`src/rtl/pipeline_pkg.sv`:
```
// Shared pipeline definitions: default widths, reset fetch address,
// the NOP encoding shown to decode when nothing is buffered, and the
// fetch FSM state encoding.
package pipeline_pkg;

    localparam int          DATA_WIDTH_DEF = 32;
    localparam logic [31:0] RESET_PC_DEF   = 32'h0000_0000;
    localparam logic [31:0] NOP_INSTR      = 32'h0000_0013;
    localparam int          FIFO_DEPTH     = 2;

    typedef enum logic [1:0] {
        FETCH_REQ  = 2'd0,
        FETCH_WAIT = 2'd1,
        FETCH_DROP = 2'd2
    } fetch_state_t;

endpackage

```
`src/rtl/fetch_fifo.sv`:
```
// Two-entry instruction buffer between the fetch FSM and decode.
// The head entry is read straight out of registers; when the buffer is
// empty the head reads as a NOP at address 0 so decode never sees X.
module fetch_fifo
    import pipeline_pkg::*;
#(
    parameter int DATA_WIDTH = DATA_WIDTH_DEF
) (
    input  logic                  clk,
    input  logic                  rst_n,
    input  logic                  push,
    input  logic [DATA_WIDTH-1:0] push_pc,
    input  logic [DATA_WIDTH-1:0] push_instr,
    input  logic                  pop,
    input  logic                  flush,
    output logic [DATA_WIDTH-1:0] head_pc,
    output logic [DATA_WIDTH-1:0] head_instr,
    output logic                  head_valid,
    output logic [1:0]            count
);

    logic [DATA_WIDTH-1:0] pc_mem    [FIFO_DEPTH];
    logic [DATA_WIDTH-1:0] instr_mem [FIFO_DEPTH];
    logic                  wr_ptr;
    logic                  rd_ptr;
    logic                  pop_ok;
    logic                  push_ok;

    // A pop only counts when something is there; a push into a full
    // buffer is only accepted when the head leaves in the same cycle.
    always_comb begin
        pop_ok  = pop && (count != 2'd0);
        push_ok = push && ((count != 2'd2) || pop_ok);
    end

    // Pointers and occupancy; flush empties the buffer like a reset.
    always_ff @(posedge clk) begin
        if (!rst_n || flush) begin
            wr_ptr <= 1'b0;
            rd_ptr <= 1'b0;
            count  <= 2'd0;
        end else begin
            if (push_ok) begin
                wr_ptr <= ~wr_ptr;
            end
            if (pop_ok) begin
                rd_ptr <= ~rd_ptr;
            end
            count <= count + {1'b0, push_ok} - {1'b0, pop_ok};
        end
    end

    // Entry storage needs no reset: occupancy decides what is visible.
    always_ff @(posedge clk) begin
        if (push_ok && !flush) begin
            pc_mem[wr_ptr]    <= push_pc;
            instr_mem[wr_ptr] <= push_instr;
        end
    end

    // Present the head entry, or a NOP at address 0 when empty.
    always_comb begin
        head_valid = (count != 2'd0);
        head_pc    = '0;
        head_instr = DATA_WIDTH'(NOP_INSTR);
        if (head_valid) begin
            head_pc    = pc_mem[rd_ptr];
            head_instr = instr_mem[rd_ptr];
        end
    end

endmodule

```
`src/rtl/fetch_unit.sv`:
```
// Instruction fetch: keeps a single memory read outstanding, buffers
// returned words in a two-entry FIFO and redirects on taken branches.
// A response that belongs to a cancelled fetch is swallowed in DROP.
module fetch_unit
    import pipeline_pkg::*;
#(
    parameter int                   DATA_WIDTH = DATA_WIDTH_DEF,
    parameter logic [DATA_WIDTH-1:0] RESET_PC  = DATA_WIDTH'(RESET_PC_DEF)
) (
    input  logic                  clk,
    input  logic                  rst_n,
    input  logic                  PCsrc,
    input  logic [DATA_WIDTH-1:0] ImmOp,
    output logic                  imem_req,
    output logic [DATA_WIDTH-1:0] imem_addr,
    input  logic                  imem_rvalid,
    input  logic [DATA_WIDTH-1:0] imem_rdata,
    output logic [DATA_WIDTH-1:0] instr,
    output logic [DATA_WIDTH-1:0] instr_pc,
    output logic                  instr_valid,
    input  logic                  instr_ready
);

    fetch_state_t          state;
    fetch_state_t          state_next;
    logic [DATA_WIDTH-1:0] fetch_pc;
    logic [DATA_WIDTH-1:0] fetch_pc_next;
    logic [DATA_WIDTH-1:0] redirect_target;
    logic [1:0]            count;
    logic                  redirect;
    logic                  accept;
    logic                  req_issue;
    logic                  fifo_push;

    // Decode handshake; a branch only counts when its instruction is taken.
    always_comb begin
        accept          = instr_valid && instr_ready;
        redirect        = accept && PCsrc;
        redirect_target = instr_pc + ImmOp;
    end

    // Next state and fetch address. A redirect seen in REQ suppresses the
    // request so no response for the old path is ever left in flight.
    always_comb begin
        state_next    = state;
        fetch_pc_next = fetch_pc;
        req_issue     = 1'b0;
        fifo_push     = 1'b0;
        case (state)
            FETCH_REQ: begin
                if (!redirect && (count < 2'd2)) begin
                    req_issue  = 1'b1;
                    state_next = FETCH_WAIT;
                end
            end
            FETCH_WAIT: begin
                if (imem_rvalid) begin
                    state_next = FETCH_REQ;
                    if (!redirect) begin
                        fifo_push     = 1'b1;
                        fetch_pc_next = fetch_pc + DATA_WIDTH'(4);
                    end
                end else if (redirect) begin
                    state_next = FETCH_DROP;
                end
            end
            FETCH_DROP: begin
                if (imem_rvalid) begin
                    state_next = FETCH_REQ;
                end
            end
            default: begin
                state_next = FETCH_REQ;
            end
        endcase
        if (redirect) begin
            fetch_pc_next = redirect_target;
        end
    end

    // State register and fetch PC.
    always_ff @(posedge clk) begin
        if (!rst_n) begin
            state    <= FETCH_REQ;
            fetch_pc <= RESET_PC;
        end else begin
            state    <= state_next;
            fetch_pc <= fetch_pc_next;
        end
    end

    // Requests are held off while reset is asserted.
    always_comb begin
        imem_req  = req_issue && rst_n;
        imem_addr = fetch_pc;
    end

    fetch_fifo #(
        .DATA_WIDTH (DATA_WIDTH)
    ) u_fifo (
        .clk        (clk),
        .rst_n      (rst_n),
        .push       (fifo_push),
        .push_pc    (fetch_pc),
        .push_instr (imem_rdata),
        .pop        (accept),
        .flush      (redirect),
        .head_pc    (instr_pc),
        .head_instr (instr),
        .head_valid (instr_valid),
        .count      (count)
    );

endmodule

```
`config.mk`:
```
export PLATFORM = ihp-sg13g2
export DESIGN_NAME = fetch_unit
export DESIGN_NICKNAME = d
export VERILOG_FILES = /design/src/rtl/pipeline_pkg.sv /design/src/rtl/fetch_fifo.sv /design/src/rtl/fetch_unit.sv
export SDC_FILE = /design/constraint.sdc
export NUM_CORES = 1
export LEC_CHECK = 0
export ABC_AREA = 1
export ABC_CLOCK_PERIOD_IN_PS = 6100
export BUFFER_PORTS_ARGS = -buffer_cell sg13g2_buf_2
export CAP_MARGIN = 20
export CORE_MARGIN = 20
export CORE_UTILIZATION = 35
export CTS_CLUSTER_SIZE = 4
export DETAILED_ROUTE_END_ITERATION = 10
export GPL_ROUTABILITY_DRIVEN = 0
export PLACE_DENSITY_LB_ADDON = 0.08
export SYNTH_ARGS = -nofsm -noshare
export SYNTH_HDL_FRONTEND = slang
export SYNTH_HIERARCHICAL = 1
export SYNTH_SLANG_ARGS = --single-unit
```
`constraint.sdc`:
```
create_clock -name clk -period 6.1 [get_ports clk]
set_clock_uncertainty 0.05 [all_clocks]
set_input_delay 1.83 -clock clk [delete_from_list [all_inputs] [get_ports clk]]
set_output_delay 1.83 -clock clk [all_outputs]
set_load 0.01 [all_outputs]
```
==> impl_metrics.py, run 1 <==
metrics = {
    "route": {
        "ant_nets": 0,
        "drc": 0,
        "routedWlPerCell_um": 22.3,
        "metal2Wirelength_mm": 18.7,
        "drtPass1Iterations": 4,
        "wl_metal4_um": 189,
        "drt-total-wl_mm": 37.0,
        "drtIter0Drc": 239,
        "dr_wl_metal3_mm": 18.2,
        "num_vias": 8544,
        "vias_per_cell": 5.16,
    },
    "clocking": {
        "cts_max_level": 5,
        "clkSinkCount": 167,
        "clock_latency_ns": 0.37,
        "tritoncts": "built",
        "cts_root_buffer": "buf_8",
        "cts_hold_buf": 0,
        "cts_resized": 0,
        "clkTransAtPathRegs_ns": 0.03,
        "cts_inserted_buffers": 49,
        "clockBufferDepth": 3,
        "cts_setup_buffers": 0,
    },
    "grt": {
        "grt_max_degree": 17,
        "grt_pass1_wl_mm": 57.0,
        "grt_pass1_vias": 8958,
        "grt_usage_pct": 6.78,
        "grt-ovfl-total": 0,
        "antenna_found_initial": 0,
    },
    "floorplan": {
        "core-area_sq_mm": 0.0505,
        "dieWidth_um": 267,
        "die_y_um": 267,
        "nWellTaps": 0,
        "start_util_pct": 35.7,
        "ioPinCount": 167,
        "die-area_sq_mm": 0.0714,
        "row_count": 59,
    },
    "pwr": {
        "pwr-share-comb_pct": 12.0,
        "p_leak_nw": 1890,
        "clock_power_share_pct": 33.0,
        "seq_power_share_pct": 55.0,
        "fin_total_pwr_mw": 3.53,
        "switching_power_uw": 730,
        "vdd.ir_drop.worst_uv": 9870,
        "p_int_mw": 2.80,
        "powerDensity_mw_per_mm2": 164,
        "netSwitchingFraction_pct": 20.7,
    },
    "timing": {
        "drv_slew": 0,
        "tightest_slew_ns": 0.277,
        "rsz0062_at_grt": "false",
        "fmax_mhz": 222,
        "hold_viol_final": 0,
        "fin_tns_setup_ns": 0,
        "finalSetupViolCount": 0,
        "setup_ws_ns": 1.59,
        "relSlewSlack_pct": 89.0,
        "finalCritPeriodShare_pct": 74.0,
        "drv_fanout": 1,
        "min_period_ns": 4.51,
    },
    "critical_path": {
        "startpoint_type": "input port",
        "cp-end-kind": "output pin",
        "critPathRequiredTime_ns": 4.22,
        "worstSetupPathType": "input port to output pin",
        "cp_max_fo": 3,
        "r2r_cells": 38,
        "cp.arrival_ns": 2.63,
    },
    "logic_synthesis": {
        "synthesis.area_sq_mm": 0.0181,
        "synth_common_cells": "nand2_1, o21ai_1, inv_1",
        "synth.most_common_cell": "nand2_1",
        "yosys_warnings": 4,
        "avgSynthCellArea_sq_um": 14.5,
        "synth.distinct_cells": 31,
        "synth_top_cell_by_area": "dfrbpq_1",
        "synth_top_cell_area_share_pct": 45.3,
        "synth_flop_cell": "dfrbpq_1",
        "ys_seq_area_share_pct": 45.3,
        "synth_area_leaders": "dfrbpq_1, o21ai_1, nand2_1, buf_16, inv_1",
        "netlist_instances": 1246,
        "ys_ff_latch": 167,
    },
    "finish": {
        "antenna_cells": 0,
        "stdcell_count": 1657,
        "fillerInstances": 3303,
        "area.growth.synth_to_final_pct": 18.7,
        "fin_nets": 1721,
        "stdcell_area_sq_mm": 0.0214,
        "layout-drive-gt1-share_pct": 15.9,
    },
    "run_status": {
        "run_status": "finished, violations left",
        "violations": "fanout limit",
    },
    "hold_path": {
        "min_path_type": "flop to flop",
        "min_delay_path_depth": 2,
    },
    "run": {
        "drv_cap": 0,
    },
    "placement": {
        "pre_cts_slack_ns": 1.27,
        "dpl_cell_area_sq_mm": 0.0199,
        "placed_cells": 1601,
        "dp_hpwl_mm": 29.3,
        "port_buffers": 166,
    },
}
==> layer usage <==
layer | global-route usage [%] | vias up | part of all wire [%]
Metal5 | 0 | - | 0.038
Metal4 | 0 | 2 | 0.51
Metal3 | 12.4 | 48 | 49
Metal2 | 14.9 | 3718 | 50
Metal1 | - | 4776 | -
==> cells in the final DEF, fill, tap and decap left out, types with 4 or more instances in the layout <==
| cell type | count |
|---|---|
| buf_8 | 33 |
| nor2b_1 | 8 |
| nand2_1 | 240 |
| tiehi | 167 |
| nor3_1 | 4 |
| buf_1 | 87 |
| or2_1 | 8 |
| a21o_1 | 5 |
| nor2_2 | 16 |
| inv_1 | 204 |
| a21oi_1 | 108 |
| inv_2 | 18 |
| buf_16 | 16 |
| and2_1 | 7 |
| nor2b_2 | 4 |
| nor2_1 | 48 |
| nand2_2 | 8 |
| xor2_1 | 9 |
| xnor2_1 | 28 |
| buf_2 | 166 |
| nand2b_1 | 16 |
| dfrbpq_1 | 167 |
| a221oi_1 | 25 |
| o21ai_1 | 225 |
| nand3_1 | 32 |
==> final timing paths <==
check | from | endpoint | slack (ns)
max | instr_ready | imem_req | 1.59
max reg2reg | u_fifo/count[0] | imem_addr[30] | 2.27
min reg2reg | u_fifo/instr_mem[0][9] | u_fifo/instr_mem[0][9] | 0.24
min | u_fifo/instr_mem[0][9] | u_fifo/instr_mem[0][9] | 0.24
==> worst max-delay path: stages <==
cell and delay [ns]:
buf_2 0.06, nand2_1 0.03, inv_1 0.05, nand2_1 0.10, inv_1 0.06, nor2_1 0.06
inv_1 0.05, nor4_1 0.23, buf_2 0.16
==> area by class of cell <==
class                      instances  area, sq um  area share [%]
clock buffer                      49         1500            7.01
clock inverter                     7         38.1           0.178
inverter                         215         1200            5.61
multi-input combinational        799         7170            33.4
sequential                       167         8180            38.2
tie                              167         1210            5.65
timing repair buffer             253         2140            9.97
==> power by group through the flow <==
| stage | combinational [mW] | sequential, mW | clock, mW |
|---|---|---|---|
| final | 0.424 | 1.94 | 1.16 |
| after global placement | 0.423 | 1.95 | 0 |
| after global routing | 0.492 | 1.96 | 1.24 |
| after CTS | 0.429 | 1.94 | 1.19 |
| after floorplan | 0.331 | 1.93 | 0 |
| after detailed placement | 0.427 | 1.96 | 0 |
==> registers in the layout, indices dropped and copies added, names as in the netlist, named ones only <==
register          count
imem_addr            32
state                 2
u_fifo/count          2
u_fifo/instr_mem     64
u_fifo/pc_mem        64
u_fifo/rd_ptr         1
u_fifo/wr_ptr         1
==> per-stage QoR <==
step           hold slack [ns]  utilization, %
2_1_floorplan            0.213               -
3_3_place_gp             0.224            39.4
3_5_place_dp             0.231            39.4
4_1_cts                  0.239            42.4
5_1_grt                  0.248            42.4
6_report                 0.237            42.4
==> kinds of logic after synthesis <==
logic type / share of synthesized area (%)
compound gates: 19.4
xor+xnor: 2.97
buf+inv: 14.9
flops: 45.3
other cells: 0.0804
simple gates: 17.3
Power figures use the tool's default switching activity.
==> inputs of run 2 (changes only) <==
ABC_CLOCK_PERIOD_IN_PS = 4300   (was 6100)
clock period = 4.3 ns   (was 6.1 ns; I/O delays follow)
==> impl_metrics.py, run 2 (synthesis results as in run 1) <==
metrics = {
    "critical_path": {
        "cp-end-kind": "flop",
        "startpoint_type": "input port",
        "crit_family": "simple AND/OR/NAND/NOR gates",
        "timing.rr.start": "u_fifo/count[0]",
        "cp.arrival_ns": 3.99,
        "cpPeakStageDelay_ns": 0.15,
        "cp_max_fo": 3,
        "worstReg2RegEnd": "imem_addr[30]",
        "worstSetupPathType": "input port to flop",
        "critPathSlowestCell": "nand3_1",
        "reg2reg_slack_ns": 0.72,
        "critPathRequiredTime_ns": 4.50,
        "r2r_cells": 38,
        "timing.critical_path.mode_cell": "nand2_1",
        "cp.buffers_inverters": 2,
    },
    "finish": {
        "fillerInstances": 3322,
        "fin_nets": 1725,
        "mostFrequentLayoutCell": "nand2_1",
        "area.growth.synth_to_final_pct": 18.9,
        "final_cell_mix": "nand2_1, o21ai_1, inv_1",
        "stdcell_count": 1661,
        "layout-drive-gt1-share_pct": 16.1,
        "antenna_cells": 0,
    },
    "route": {
        "ant_nets": 0,
        "drtIter0Drc": 265,
        "vias_per_cell": 5.15,
        "drtPass1Iterations": 4,
        "num_vias": 8556,
        "drt-total-wl_mm": 37.4,
        "drc": 0,
        "routedWlPerCell_um": 22.5,
    },
    "grt": {
        "grt_max_degree": 17,
        "grt-ovfl-total": 0,
        "antenna_found_initial": 0,
        "grt_usage_pct": 6.90,
        "grt_pass1_wl_mm": 58.3,
        "grt_pass1_vias": 9165,
    },
    "timing": {
        "min_period_ns": 3.79,
        "drv_slew": 0,
        "finalCritPeriodShare_pct": 88.1,
        "drv_fanout": 1,
        "relSlewSlack_pct": 86.3,
        "hold_viol_final": 0,
        "fin_tns_setup_ns": 0,
        "hold_ws_ns": 0.236,
        "rsz0062_at_grt": "false",
        "finalSetupViolCount": 0,
        "tightest_slew_ns": 0.343,
        "setup_ws_ns": 0.512,
        "fmax_mhz": 264,
    },
    "floorplan": {
        "ioPinCount": 167,
        "dieWidth_um": 267,
        "core-area_sq_mm": 0.0505,
        "nWellTaps": 0,
        "die_y_um": 267,
        "row_count": 59,
        "die-area_sq_mm": 0.0714,
        "start_util_pct": 35.7,
    },
    "placement": {
        "dp_hpwl_mm": 29.4,
        "port_buffers": 166,
        "pre_cts_slack_ns": 0.0248,
        "placed_cells": 1604,
    },
    "clocking": {
        "tritoncts": "built",
        "clkSinkCount": 167,
        "clockBufferDepth": 3,
        "clock_latency_ns": 0.37,
        "clkTransAtPathRegs_ns": 0.03,
        "cts_root_buffer": "buf_8",
        "cts_max_level": 5,
        "cts_inserted_buffers": 49,
    },
    "pwr": {
        "p_leak_nw": 1890,
        "clock_power_share_pct": 33.1,
        "vdd.ir_drop.worst_uv": 17000,
        "powerDensity_mw_per_mm2": 233,
        "netSwitchingFraction_pct": 20.8,
        "switching_power_mw": 1.04,
        "p_int_mw": 3.97,
        "fin_total_pwr_mw": 5.01,
        "seq_power_share_pct": 54.8,
        "pwr-share-comb_pct": 12.1,
    },
    "hold_path": {
        "holdPathEnd": "u_fifo/rd_ptr",
        "worstHoldStart": "u_fifo/rd_ptr",
        "min_delay_path_depth": 1,
        "min_path_type": "flop to flop",
    },
    "run_status": {
        "run_status": "finished, violations left",
        "violations": "fanout limit",
    },
    "run": {
        "drv_cap": 0,
    },
}
run 2: cell count changes in the layout (fill, tap and decap cells not counted), sizes merged:
| cell | before | now |
|---|---|---|
| buf | 302 | 306 |
run 2: worst max-delay path by stage:
stage	from	endpoint	slack, ns	cells past startpoint
2_1_floorplan	ImmOp[0]	imem_addr[30]	0.69	34
3_3_place_gp	ImmOp[0]	imem_addr[30]	0.05	35
3_5_place_dp	ImmOp[0]	imem_addr[30]	0.02	35
4_1_cts	ImmOp[0]	imem_addr[30]	0.43	35
5_1_grt	ImmOp[0]	imem_addr[30]	0.02	36
6_report	ImmOp[0]	imem_addr[30]	0.51	36
run 2: layout make-up:
cell class / count / area [sq um] / area share (%)
Sequential cell: 167 / 8180 / 38.1
Multi-Input combinational cell: 799 / 7170 / 33.4
Timing Repair Buffer: 257 / 2170 / 10.1
Clock buffer: 49 / 1500 / 7.00
Tie cell: 167 / 1210 / 5.64
Inverter: 215 / 1200 / 5.61
Clock inverter: 7 / 38.1 / 0.177
run 2: repair_timing:
item	in CTS	in global routing
hold buffers	0	0
endpoints found under the setup margin	0	1
endpoints found under the hold margin	0	0
gates resized for setup	0	1
setup buffers	0	1
run 2: per-stage QoR:
step,util [%],instance area [sq um]
after floorplan,-,19300
after global placement,39.4,19900
after detailed placement,39.4,19900
after CTS,42.5,21500
after global routing,42.5,21500
final,42.5,21500
run 2: power by group through the flow:
stage                     registers (mW)  clock network [mW]  logic [mW]
after floorplan                     2.74                   0       0.469
after global placement              2.77                   0       0.603
after detailed placement            2.77                   0       0.609
after CTS                           2.75                1.70       0.612
after global routing                2.78                1.78       0.703
final                               2.75                1.66       0.604
run 2: per-layer routing:
layer	part of all wire (%)	routed length [um]	up-vias	GRT usage (%)
Metal1	-	-	4791	-
Metal3	49	18100	33	12.3
Metal2	51	19100	3732	15.6
Metal4	0.47	176	0	0
Metal5	0	0	-	0
==> inputs of run 3 (changes only) <==
BUFFER_PORTS_ARGS = not set   (was -buffer_cell sg13g2_buf_2)
DONT_BUFFER_PORTS = 1   (was not set)
RECOVER_POWER = 100   (was not set)
==> impl_metrics.py, run 3 (synthesis results as in run 1) <==
metrics = {
    "timing": {
        "hold_viol_final": 0,
        "hold_ws_ns": 0.232,
        "setup_ws_ns": 0.486,
        "finalSetupViolCount": 0,
        "drv_slew": 0,
        "min_period_ns": 3.81,
        "drv_fanout": 1,
        "fmax_mhz": 262,
        "finalCritPeriodShare_pct": 88.7,
        "tightest_slew_ns": 0.468,
        "relSlewSlack_pct": 81.3,
    },
    "pwr": {
        "clock_power_share_pct": 33.3,
        "pwr-share-comb_pct": 10.6,
        "netSwitchingFraction_pct": 20.4,
        "p_leak_nw": 1970,
        "powerDensity_mw_per_mm2": 246,
        "seq_power_share_pct": 56.1,
        "vdd.ir_drop.worst_uv": 7160,
        "p_int_mw": 3.91,
        "switching_power_mw": 1.00,
    },
    "critical_path": {
        "worstSetupPathType": "input port to flop",
        "timing.critical_path.mode_cell": "nand2_1",
        "cpPeakStageDelay_ns": 0.17,
        "cp.arrival_ns": 4.01,
        "r2r_cells": 34,
        "critPathRequiredTime_ns": 4.49,
        "critPathSlowestCell": "o21ai_1",
        "startpoint_type": "input port",
        "cp_max_fo": 3,
        "cp-end-kind": "flop",
    },
    "finish": {
        "antenna_cells": 0,
        "layout-drive-gt1-share_pct": 6.48,
        "final_cell_mix": "nand2_1, o21ai_1, inv_1",
        "area.growth.synth_to_final_pct": 10.6,
        "stdcell_area_sq_mm": 0.0200,
        "fin_nets": 1561,
        "fin_util_pct": 39.5,
        "mostFrequentLayoutCell": "nand2_1",
    },
    "floorplan": {
        "ioPinCount": 167,
        "nWellTaps": 0,
        "die-area_sq_mm": 0.0714,
        "die_y_um": 267,
        "dieWidth_um": 267,
        "start_util_pct": 35.7,
        "core-area_sq_mm": 0.0505,
        "row_count": 59,
    },
    "route": {
        "drtIter0Drc": 275,
        "drt-total-wl_mm": 36.7,
        "ant_nets": 0,
        "vias_per_cell": 5.36,
        "routedWlPerCell_um": 24.5,
        "drc": 0,
        "num_vias": 8029,
        "drtPass1Iterations": 4,
    },
    "clocking": {
        "clkTransAtPathRegs_ns": 0.03,
        "clkSinkCount": 167,
        "clockBufferDepth": 3,
        "clock_latency_ns": 0.37,
        "cts_root_buffer": "buf_8",
        "tritoncts": "built",
        "cts_hold_buf": 0,
        "cts_inserted_buffers": 49,
        "cts_max_level": 5,
    },
    "grt": {
        "grt_pass1_vias": 8381,
        "antenna_found_initial": 0,
        "grt-ovfl-total": 0,
        "grt_usage_pct": 6.78,
        "grt_max_degree": 24,
        "grt_pass1_wl_mm": 56.2,
    },
    "placement": {
        "pre_cts_slack_ns": 0.0351,
        "port_buffers": 0,
        "dpl_cell_area_sq_mm": 0.0184,
        "dp_hpwl_mm": 28.9,
    },
    "hold_path": {
        "min_path_type": "flop to flop",
        "min_delay_path_depth": 1,
    },
    "run_status": {
        "run_status": "finished, violations left",
        "violations": "fanout limit",
    },
    "run": {
        "drv_cap": 0,
    },
}
## run 3: worst max-delay path: cells and delay by family
family,cells,cell delay (ns)
AOI/OAI and AO/OA,2,0.26
and+or+nand+nor,32,2.47
## run 3: cell type report
type / instances / area, sq um
Clock buffer: 49 / 1500
Clock inverter: 7 / 38.1
Fill cell: 3325 / 30500
Inverter: 215 / 1200
Multi-Input combinational cell: 799 / 7170
Sequential cell: 167 / 8180
Tie cell: 167 / 1210
Timing Repair Buffer: 93 / 677
## run 3: power by group through the flow
stage	clock network, mW	logic [mW]	registers, mW
final	1.64	0.521	2.76
after global placement	0	0.521	2.78
after global routing	1.76	0.614	2.79
after detailed placement	0	0.525	2.78
after CTS	1.69	0.529	2.76
after floorplan	0	0.469	2.74
## run 3: metrics by stage
stage | power (mW) | cells | TNS [ns]
global placement | 3.30 | 1440 | 0
CTS | 4.98 | 1496 | 0
floorplan | 3.20 | 1411 | 0
finish | 4.92 | 1497 | 0
detailed placement | 3.31 | 1440 | 0
global route | 5.16 | 1497 | -0.0143
## run 3: routing by layer
metal / track usage, % / up-vias / routed length [um]
Metal1: - / 4451 / -
Metal3: 12.0 / 56 / 17700
Metal4: 0 / 0 / 520
Metal5: 0 / - / 0
Metal2: 15.4 / 3522 / 18400
## run 3: what timing repair did
item | 4_1_cts | 5_1_grt
setup endpoints to repair | 0 | 2
setup buffers | 0 | 1
hold endpoints to repair | 0 | 0
gates resized for setup | 0 | 3
## run 3: final timing paths
path,start,endpoint,slack (ns)
worst min register to register,u_fifo/rd_ptr,u_fifo/rd_ptr,0.23
worst max-delay path,ImmOp[0],imem_addr[30],0.49
worst max register to register,flop,imem_addr[30],0.63
worst min-delay path,u_fifo/rd_ptr,u_fifo/rd_ptr,0.23
